==> config.mk <==
export PLATFORM = ihp-sg13g2
export DESIGN_NAME = multicycle_controller
export DESIGN_NICKNAME = d
export VERILOG_FILES = /design/src/rtl/multicycle_controller.sv
export SDC_FILE = /design/constraint.sdc
export NUM_CORES = 1
export LEC_CHECK = 0
export ABC_AREA = 1
export BUFFER_PORTS_ARGS = -buffer_cell sg13g2_buf_2
export CORE_AREA = 20 20 83 86
export CTS_BUF_LIST = sg13g2_buf_16
export DETAILED_ROUTE_END_ITERATION = 16
export DIE_AREA = 0 0 103 106
export PLACE_DENSITY = 0.68
export SLEW_MARGIN = 10
export SYNTH_ARGS = -nofsm -noshare
export SYNTH_HDL_FRONTEND = slang
export SYNTH_SLANG_ARGS = --single-unit
==> constraint.sdc <==
create_clock -name clk -period 1 [get_ports clk]
set_input_delay 0.05 -clock clk [delete_from_list [all_inputs] [get_ports clk]]
set_output_delay 0.05 -clock clk [all_outputs]
set_load 0.01 [all_outputs]
==> src/rtl/multicycle_controller.sv <==
// Multicycle control unit for the MIPS-subset core: steps each instruction through
// FETCH/DECODE/EXEC/MEM/WB and drives the datapath strobes, stalling on memory/I-O handshakes.
module multicycle_controller #(
  parameter bit          IO_EN   = 1'b1,
  parameter bit          MEM_HS  = 1'b1,
  parameter int unsigned MEM_LAT = 1
) (
  input  logic        clk,
  input  logic        rstn,
  input  logic [31:0] inst,
  input  logic        alu_zero,
  input  logic        mem_ready,
  input  logic        io_ready,
  output logic        pc_we,
  output logic [1:0]  pc_src,
  output logic        ir_we,
  output logic        mem_re,
  output logic        mem_we,
  output logic        reg_we,
  output logic        reg_dst,
  output logic [1:0]  wb_sel,
  output logic        alu_src,
  output logic [5:0]  alu_func,
  output logic        zors,
  output logic        in_gof,
  output logic        out_gof,
  output logic        illegal,
  output logic [2:0]  state
);

  typedef enum logic [2:0] {
    S_FETCH  = 3'd0,
    S_DECODE = 3'd1,
    S_EXEC   = 3'd2,
    S_MEM    = 3'd3,
    S_WB     = 3'd4,
    S_HALT   = 3'd7
  } state_t;

  localparam logic [5:0] OP_RTYPE = 6'b000000;
  localparam logic [5:0] OP_J     = 6'b000010;
  localparam logic [5:0] OP_BEQ   = 6'b000100;
  localparam logic [5:0] OP_BNE   = 6'b000101;
  localparam logic [5:0] OP_ADDI  = 6'b001000;
  localparam logic [5:0] OP_SLTI  = 6'b001010;
  localparam logic [5:0] OP_ANDI  = 6'b001100;
  localparam logic [5:0] OP_ORI   = 6'b001101;
  localparam logic [5:0] OP_IN    = 6'b011010;
  localparam logic [5:0] OP_OUT   = 6'b011011;
  localparam logic [5:0] OP_LW    = 6'b100011;
  localparam logic [5:0] OP_SW    = 6'b101011;

  localparam logic [3:0] LAT_LAST = 4'(MEM_LAT - 1);

  state_t     state_q, state_d;
  logic [3:0] cnt_q;
  logic       illegal_q, set_illegal;
  logic       mem_done, op_legal, br_taken;
  logic [5:0] opcode;
  logic       unused_inst_bits;

  assign opcode           = inst[31:26];
  assign unused_inst_bits = ^inst[25:6];
  assign mem_done         = MEM_HS ? mem_ready : (cnt_q == LAT_LAST);
  assign br_taken         = (opcode == OP_BEQ) ? alu_zero : ~alu_zero;

  always_comb begin
    case (opcode)
      OP_RTYPE, OP_J, OP_BEQ, OP_BNE, OP_ADDI, OP_SLTI,
      OP_ANDI, OP_ORI, OP_LW, OP_SW: op_legal = 1'b1;
      OP_IN, OP_OUT:                 op_legal = IO_EN;
      default:                       op_legal = 1'b0;
    endcase
  end

  // NOTE: every output of this block is given a default before any branch, so no path leaves a latch.
  always_comb begin
    state_d     = state_q;
    set_illegal = 1'b0;
    pc_we       = 1'b0;
    pc_src      = 2'b00;
    ir_we       = 1'b0;
    mem_re      = 1'b0;
    mem_we      = 1'b0;
    reg_we      = 1'b0;
    reg_dst     = 1'b0;
    wb_sel      = 2'b00;
    alu_src     = 1'b0;
    alu_func    = 6'b000000;
    zors        = 1'b0;
    in_gof      = 1'b0;
    out_gof     = 1'b0;
    // Reset silences every strobe even mid-access; the registers clear on the edge.
    if (rstn) begin
      case (state_q)
        S_FETCH: begin
          mem_re = 1'b1;
          if (mem_done) begin
            ir_we   = 1'b1;
            pc_we   = 1'b1;
            state_d = S_DECODE;
          end
        end
        S_DECODE: begin
          if (!op_legal) begin
            set_illegal = 1'b1;
            state_d     = S_HALT;
          end else if (opcode == OP_J) begin
            pc_we   = 1'b1;
            pc_src  = 2'b10;
            state_d = S_FETCH;
          end else begin
            state_d = S_EXEC;
          end
        end
        S_EXEC: begin
          case (opcode)
            OP_RTYPE: begin alu_func = inst[5:0]; state_d = S_WB; end
            OP_ADDI:  begin alu_func = 6'b100000; alu_src = 1'b1; zors = 1'b1; state_d = S_WB; end
            OP_ANDI:  begin alu_func = 6'b100100; alu_src = 1'b1; state_d = S_WB; end
            OP_ORI:   begin alu_func = 6'b100101; alu_src = 1'b1; state_d = S_WB; end
            OP_SLTI:  begin alu_func = 6'b101010; alu_src = 1'b1; zors = 1'b1; state_d = S_WB; end
            OP_LW, OP_SW: begin
              alu_func = 6'b100000;
              alu_src  = 1'b1;
              zors     = 1'b1;
              state_d  = S_MEM;
            end
            OP_BEQ, OP_BNE: begin
              alu_func = 6'b100010;
              zors     = 1'b1;
              pc_we    = br_taken;
              pc_src   = br_taken ? 2'b01 : 2'b00;
              state_d  = S_FETCH;
            end
            OP_IN: begin
              in_gof = 1'b1;
              if (io_ready) state_d = S_WB;
            end
            OP_OUT: begin
              out_gof = 1'b1;
              if (io_ready) state_d = S_FETCH;
            end
            default: state_d = S_FETCH;
          endcase
        end
        S_MEM: begin
          mem_re = (opcode == OP_LW);
          mem_we = (opcode == OP_SW);
          if (mem_done) state_d = (opcode == OP_LW) ? S_WB : S_FETCH;
        end
        S_WB: begin
          reg_we  = 1'b1;
          reg_dst = (opcode == OP_RTYPE);
          wb_sel  = (opcode == OP_LW) ? 2'b01 : (opcode == OP_IN) ? 2'b10 : 2'b00;
          state_d = S_FETCH;
        end
        S_HALT:  state_d = S_HALT;
        default: state_d = S_FETCH;
      endcase
    end
  end

  // NOTE: sequential state uses non-blocking assignments so every register sees pre-edge values.
  always_ff @(posedge clk) begin
    if (!rstn) begin
      state_q   <= S_FETCH;
      cnt_q     <= 4'd0;
      illegal_q <= 1'b0;
    end else begin
      state_q <= state_d;
      if (set_illegal) illegal_q <= 1'b1;
      // Counter is idle (zero) outside FETCH/MEM, so clearing on completion also covers entry.
      if ((state_q == S_FETCH || state_q == S_MEM) && !mem_done)
        cnt_q <= (cnt_q == 4'hF) ? cnt_q : cnt_q + 4'd1;
      else
        cnt_q <= 4'd0;
    end
  end

  assign illegal = illegal_q;
  assign state   = state_q;

endmodule

==> metrics, run 1 <==
Post-DP HPWL=3241 um; synth cell count leaders=20 x inv_1, 18 x nor2_1, 14 x nand2_1; yosys warns=1; final setup fails=0; hold path endpoint=state[2]; part of the Yosys area used for sequential elements=16.34%; input/output buffers=40; R2R Path End=state[1]; Die ar.=around 0.011 mm2; CTS root buf=buf_16; Setup crit start=state[2]; post-layout min period=967.5 ps; Post-Layout Inst Area=0.001925 mm2; Core Box Area=about 0.0038 mm2; Post-Syn Area per Cell=9.751 um2; Reg2Reg Depth=8; Bufs on Longest Clock Path=2; r2r setup slk=~32 ps; Lkg Pwr=124.5 nW; top_reg_cell synth=dfrbpq_1; CTS Buf Count=3; Hold Path Stages=3; P per Cell Area=777.4 mW/mm2; Die H=106 um; via count=945; FF-to-FF Start=state[2]; DRC violations left=0; initial antenna violation count=0; H-tree levels=1; main area contributors after synthesis=dfrbpq_1 16%, nor2_1 11%, a21oi_1 9.8%, inv_1 9.1%, nand2_1 8.5%; Peak VDD IR=5.062 mV; Hold Buf Count CTS=0; distinct cell type count after synthesis=21; hold path startpoint=rstn; top-area cell type share of the netlist area=between 10% and 20%; RSZ-0062 raised after global routing=true; max-fanout violation count=0; Layout fillers=252; status=finished clean; final net count=~220; Post-Route WL=3887 um; area leader, netlist=dfrbpq_1; routed vias/inst=5.192; Final Slew Violations=0; most common cell in the netlist=inv_1; Worst-Margin Slew=206.5 ps; Hold Violations, Final=0; number of global-route vias before repair=925; Worst slew margin=between 90% and 100%; WP data arrival=about 950 ps; first-pass GRT wire length=5968 um; Clock Skews=0.1878 ps; n_diodes=0; mapped cell area=~0.0012 mm2; Cells after Synth=123; max frequency=1034 MHz; GRT overflow=0; maxcap violations=0; Detailed Routing Iterations Pass 1=4; HP Class=input pin to flip-flop; CP endpoint kind=flip-flop; share of layout cells above drive strength 1=around 50%; die extent in x=about 100 um; IO Count=61; Startpoint Class=flip-flop; GRT Resource Usage Total=5.115%; worst setup path class=flip-flop to flip-flop; CP required=between 900 and 1000 ps; largest net degree at the start of global routing=9; Post-DRT Antenna Nets=0; WL/cell=21.36 um; final worst-path cycle share=96.75%; Clk Latency, worst-skew pair=between 100 and 150 ps; # clock sinks=4; total power=1.497 mW; row count=16; clock slew at reported path FFs=20 ps; Synth-to-Final Area Change=60.51%; area post-placement=0.001620 mm2; Initial Util=about a third; post-placement cell count=171; CTS tree=built; critical-path maximum fanout=5; Routability Congestion=0.4932; Seq cells post-synth=4; Well Taps=0; number of DRC markers in iteration 0=56; Non-Filler Instances=182
cell type report:
class | instances | area [um2] | area share (%)
repair buffers | 53 | 480.8 | 24.98
inverters | 27 | 181.4 | 9.425
multi-input cells | 91 | 896.3 | 46.56
flip-flops and latches | 4 | 201.4 | 10.46
tie cells | 4 | 29.03 | 1.508
clock buffers | 3 | 136.1 | 7.069
metal layers:
metal / part of all wire [%] / GRT usage, % / wire length (um)
Metal3: 37 / 6.616 / 1445
Metal4: 1.5 / 0 / 58
Metal2: 61 / 15.17 / 2383
Metal5: 0 / 0 / 0
through the flow:
stage                     worst slack [ps]  hold slack (ps)  util, %  setup TNS (ps)
after floorplan                      124.7            135.6        -               0
after global placement               55.62            222.5    42.93               0
after detailed placement             36.18            228.4    42.93               0
after CTS                            8.291            107.5    47.84               0
after global routing                -43.09            108.8    51.01          -127.3
final                                32.48            110.8    51.01               0
state kept, by name (all words and copies together) (netlist names):
name,flops
state,3
illegal,1
cell families (layout without fill, tap and decap cells):
kind of cell | count (synthesis) | count (layout) | share of synthesized area [%]
other | 1 | 4 | 0.6052
AOI/OAI and AO/OA | 16 | 16 | 12.71
DFF | 4 | 4 | 16.34
buffers and inverters | 27 | 83 | 14.22
xor gates and xnor gates | 1 | 1 | 1.210
and+or+nand+nor | 74 | 74 | 54.92
worst max-delay path by stage:
stage                       end  slack [ps]  cells past startpoint
floorplan              state[0]         120                      6
global placement       state[0]          60                      8
detailed placement  alu_func[0]          40                      6
CTS                       pc_we           8                      6
global route           state[1]         -40                      9
finish                 state[1]          30                      8
power breakdown:
part	switching, mW	internal [mW]	total (mW)
Clock	0.0817	0.434	0.516
Sequential	0.0437	0.309	0.353
Combinational	0.337	0.290	0.628
layout by cell type, fill, tap and decap left out, types with 2 or more instances in the layout:
cell type	n
inv_4	5
nor2_1	12
dfrbpq_2	3
a21oi_2	4
nor2_2	13
nand3_1	11
buf_16	3
nand4_1	3
a21oi_1	10
nand2_2	11
nand2_1	12
nor2b_1	3
nor3_1	4
inv_1	18
nor4_2	2
buf_1	8
buf_2	44
inv_2	4
tiehi	4
worst max-delay path, stage by stage (launching register included):
cell	delay [ps]
dfrbpq_2	190
inv_4	40
nand3_1	130
buf_2	120
buf_2	80
inv_2	30
a21oi_2	60
nor2b_2	90
a21oi_1	90
timing repair:
item                                   CTS  global route
resized for setup                        4            21
pin swaps                                4            11
setup buffers                            3             6
setup endpoints to repair               11            18
endpoints found under the hold margin    0             0
Note: power is estimated with default switching activity, not from simulation.
==> inputs of run 2 (changes only) <==
--- a/config.mk
+++ b/config.mk
@@ -7,11 +7,13 @@
 export LEC_CHECK = 0
 export ABC_AREA = 1
 export BUFFER_PORTS_ARGS = -buffer_cell sg13g2_buf_2
-export CORE_AREA = 20 20 83 86
+export CELL_PAD_IN_SITES_DETAIL_PLACEMENT = 0
+export CELL_PAD_IN_SITES_GLOBAL_PLACEMENT = 2
+export CORE_MARGIN = 20
+export CORE_UTILIZATION = 20
 export CTS_BUF_LIST = sg13g2_buf_16
 export DETAILED_ROUTE_END_ITERATION = 16
-export DIE_AREA = 0 0 103 106
-export PLACE_DENSITY = 0.68
+export PLACE_DENSITY = 0.87
 export SLEW_MARGIN = 10
 export SYNTH_ARGS = -nofsm -noshare
 export SYNTH_HDL_FRONTEND = slang
==> run 2 against run 1 <==
Net effect:
- critical endpoint is now pc_we
- clock power about the same
- worst setup slack better by 4.7 ps
- via count down 5.3%
- highest routed layer is now Metal3
- design area down 2.0%
- largest power group unchanged
- hold slack worse by 15 ps
==> metrics, run 2 (synthesis results as in run 1) <==
Startpoint Class=flip-flop; Post-Route WL=3736 um; number of DRC markers in iteration 0=58; CTS tree=built; max-fanout violation count=0; Post-Layout Inst Area=0.001887 mm2; critical-path maximum fanout=5; die extent in x=117.4 um; max frequency=1039 MHz; most common cell after layout, fill and taps aside=buf_2; row count=19; peak per-stage delay on the critical path=200 ps; Largest register FFs=3; Reg area=201.4 um2; CP required=950 ps; worst setup path class=flip-flop to output pin; Non-Filler Instances=approximately 180; P per Cell Area=742.1 mW/mm2; hold path startpoint=rstn; WP data arrival=just over 900 ps; # clock sinks=4; Lkg Pwr=233.1 nW; via count=895; final net count=222; crit-path cells=inv_4, nand3_1, nor2_1, buf_2, nand3_1, nand2_1, buf_2; status=finished clean; Initial Util=21.74%; crit-path leading delay family=simple AND/OR/NAND/NOR gates; Hold Violations, Final=0; HP Class=input pin to flip-flop; number of global-route vias before repair=931; RSZ-0062 raised after global routing=true; Clk Latency, worst-skew pair=between 100 and 150 ps; Post-DRT Antenna Nets=0; largest net degree at the start of global routing=9; n_diodes=0; Peak VDD IR=approximately 3.8 mV; Die ar.=0.01379 mm2; GRT overflow=0; Final Slew Violations=0; initial antenna violation count=0; Worst slew margin=91.16%; CP endpoint kind=output pin; hold path endpoint=state[2]; WL/cell=20.42 um; final setup fails=0; routed vias/inst=4.891; GRT Resource Usage Total=3.646%; DRC violations left=0; Hold Path Stages=3; Well Taps=0; input/output buffers=40; post-placement cell count=172; clock slew at reported path FFs=20 ps; Routability Congestion=0.5132; H-tree levels=1; Post-DP HPWL=3277 um; maxcap violations=0; IO Count=between 60 and 70; Die H=117.4 um; R2R Path End=state[1]; Reg2Reg Depth=8; worst path bufs/invs=3; post-layout min period=just under 1000 ps; slowest stage cell, crit path=dfrbpq_2; area post-placement=approximately 0.0016 mm2; CTS root buf=buf_16; most frequent cells in the layout=42 x buf_2, 19 x inv_1, 16 x nor2_1; Detailed Routing Iterations Pass 1=3; Synth-to-Final Area Change=57.34%; CTS Buf Count=3; Layout fillers=around 400; first-pass GRT wire length=between 5000 and 6000 um; Core Box Area=0.005516 mm2; final worst-path cycle share=~96%; Worst-Margin Slew=221.6 ps; share of layout cells above drive strength 1=between 40% and 50%; Clock Skews=0.08644 ps; area occupied by multi-input gates=872.7 um2; r2r setup slk=40 ps; Hold Buf Count CTS=0; FF-to-FF Start=state[0]; post-route setup TNS=0 ps; Bufs on Longest Clock Path=2
run 2: power by group:
group / switching [mW] / internal (mW)
registers: 0.0413 / 0.309
clock network: 0.0808 / 0.434
logic: 0.302 / 0.232
total: 0.424 / 0.976
run 2: final cells by class:
class	instances	area share, %
Multi-Input combinational cell	91	46.25
Timing Repair Buffer	54	24.81
Sequential cell	4	10.67
Inverter	27	9.519
Clock buffer	3	7.212
Tie cell	4	1.538
run 2: per-stage QoR:
| stage | setup slack, ps | power [mW] | utilization (%) | hold WS [ps] |
|---|---|---|---|---|
| finish | 37.22 | 1.400 | 34.21 | 95.99 |
| global route | -46.85 | 1.474 | 34.21 | 110.8 |
| CTS | 12.64 | 1.333 | 32.47 | 96.26 |
| detailed placement | 38.94 | 0.7971 | 29.54 | 217.0 |
| global placement | 51.59 | 0.7910 | 29.54 | 214.3 |
| floorplan | 124.7 | 0.6079 | - | 135.6 |
run 2: worst max-delay path by stage:
stage,startpoint,end,slack [ps],depth (start not counted)
finish,state[0],pc_we,40,7
CTS,state[0],pc_we,10,7
global placement,state[1],state[0],50,8
detailed placement,inst[31],alu_func[5],40,9
floorplan,state[1],state[0],120,6
global route,state[0],pc_src[0],-50,7
run 2: metal layers:
layer / track usage (%) / wire length [um] / vias up
Metal5: 0 / 0 / -
Metal4: 0 / 0 / 0
Metal3: 6.366 / 1834 / 0
Metal2: 8.459 / 1902 / 386
Metal1: - / - / 509
run 2: what timing repair did:
action / in CTS / in global routing
setup buffers: 1 / 7
cloned: 0 / 0
pin swaps: 0 / 9
resized for setup: 2 / 11
setup endpoints to repair: 13 / 16
run 2: worst min-delay path: cells and delay by family:
family / cells / cell delay (ps)
buffers and inverters: 1 / 60
AOI/OAI and AO/OA: 1 / 30
and+or+nand+nor: 1 / 40
==> inputs of run 3 (changes only) <==
==> constraint.sdc (replaced) <==
create_clock -name clk -period 0.9 [get_ports clk]
set_input_delay 0.045 -clock clk [delete_from_list [all_inputs] [get_ports clk]]
set_output_delay 0.045 -clock clk [all_outputs]
set_load 0.01 [all_outputs]
==> run 3 against run 2 <==
Net effect:
- the run now ends with negative setup slack unresolved
- global-route usage up 0.47 points
- sequential share of layout area down 1.6 points
- critical endpoint is now mem_re
- register-to-register slack worse by 110 ps
- clock power up 14%
==> metrics, run 3 (synthesis results as in run 1) <==
Top Usage Layer GRT=Metal2; Synth-to-Final Area Change=85.48%; crit-path cells=buf_2, nand3_1, buf_2, nor2_2, inv_2, a21oi_2, buf_2; input/output buffers=40; CTS root buf=buf_16; Initial Util=21.74%; HP Class=input pin to flip-flop; failing checks=negative setup slack; post-layout min period=1019 ps; final net count=249; RSZ-0062 raised after global routing=true; WL/cell=20.44 um; routed vias/inst=4.952; post-route setup TNS=-1391 ps; worst setup path class=flip-flop to output pin; max-fanout violation count=0; Detailed Routing Iterations Pass 1=4; H-tree levels=1; clock slew at reported path FFs=20 ps; Post-DP HPWL=around 3500 um; largest net degree at the start of global routing=9; status=finished with violations; peak per-stage delay on the critical path=roughly 200 ps; wire length on Metal2=2346 um; Metal3 WL=1828 um; Clk Latency, worst-skew pair=120 ps; Clock Skews=2.124 ps; Lkg Pwr=~220 nW; die extent in x=approximately 120 um; Bufs on Longest Clock Path=2; critical-path maximum fanout=4; IO Count=61; CP endpoint kind=output pin; Largest register FFs=3; maxcap violations=0; Die H=about 120 um; final setup fails=19; Worst slew margin=approximately nine tenths; Finished Core Util=40.33%; GRT overflow=0; via count=about 1000; Well Taps=0; share of layout cells above drive strength 1=52.86%; row count=19; most common cell after layout, fill and taps aside=buf_2; initial antenna violation count=0; Routability Congestion=0.5121; GRT Resource Usage Total=4.119%; n_diodes=0; Final Slew Violations=0; number of global-route vias before repair=1059; final worst setup slack=-118.8 ps; WL Metal4=around 120 um; Metal2 GRT Util=~11%; CP required=around 850 ps; most frequent cells in the layout=47 x buf_2, 32 x buf_1, 17 x nor2_2; Die ar.=0.01379 mm2; number of DRC markers in iteration 0=58; P per Cell Area=838.3 mW/mm2; Startpoint Class=flip-flop; Core Box Area=roughly 0.0055 mm2; Worst-Margin Slew=213.8 ps; Hold Violations, Final=0; Post-DRT Antenna Nets=0; grt Metal3 use=6.082%; worst path bufs/invs=4; final worst-path cycle share=113.2%; # clock sinks=4; pre-CTS WS=-91.31 ps; Crit path top cell by count=buf_2; Metal4 usage=0%; first-pass GRT wire length=roughly 6500 um; max frequency=981.5 MHz; Post-Route WL=4292 um; DRC violations left=0; CTS tree=built; CTS Buf Count=3; Peak VDD IR=4.755 mV; WP data arrival=970 ps; crit-path leading delay family=buffers and inverters; slowest stage cell, crit path=dfrbpq_2
-- run 3: tightest hold or removal path, delay by kind of cell --
| kind | cells | cell delay (ps) |
|---|---|---|
| AOI/OAI and AO/OA | 1 | 30 |
| buffers and inverters | 1 | 60 |
| and+or+nand+nor | 1 | 40 |
-- run 3: layout make-up --
| class | count | area (um2) |
|---|---|---|
| inverters | 27 | 183.3 |
| fillers | 384 | 3291 |
| flip-flops and latches | 4 | 201.4 |
| multi-input cells | 91 | 968.9 |
| tie cells | 4 | 29.03 |
| repair buffers | 81 | 705.8 |
| clock buffers | 3 | 136.1 |
-- run 3: timing repair --
item,CTS,global route
gates resized for setup,27,18
setup buffers,7,6
setup endpoints to repair,23,24
endpoints found under the hold margin,0,0
hold buffers,0,0
pin swaps,12,14
-- run 3: worst paths after layout --
kind | end | cells past startpoint | from | slack, ps
hold reg to reg | illegal | 2 | illegal | 300
setup reg to reg | state[2] | 8 | state[1] | -70
setup / recovery | mem_re | 7 | state[1] | -120
hold / removal | state[2] | 3 | rstn | 80
-- run 3: stage by stage --
stage	instances	total power [mW]	hold WS [ps]	area, um2
after floorplan	126	0.6755	130.6	1221
after global placement	196	0.9822	207.9	1804
after detailed placement	196	0.9960	204.9	1804
after CTS	206	1.692	81.11	2112
after global routing	210	1.960	88.06	2224
final	210	1.865	83.25	2224
-- run 3: routing by layer --
layer	up-vias	share of wire [%]
Metal5	-	0
Metal4	0	2.7
Metal3	31	43
Metal2	448	55
Metal1	561	-
-- run 3: power by group --
group | total [mW] | internal [mW] | switching [mW]
sequential | 0.383 | 0.343 | 0.0400
combinational | 0.893 | 0.432 | 0.462
clock | 0.588 | 0.483 | 0.105
total | 1.86 | 1.26 | 0.607
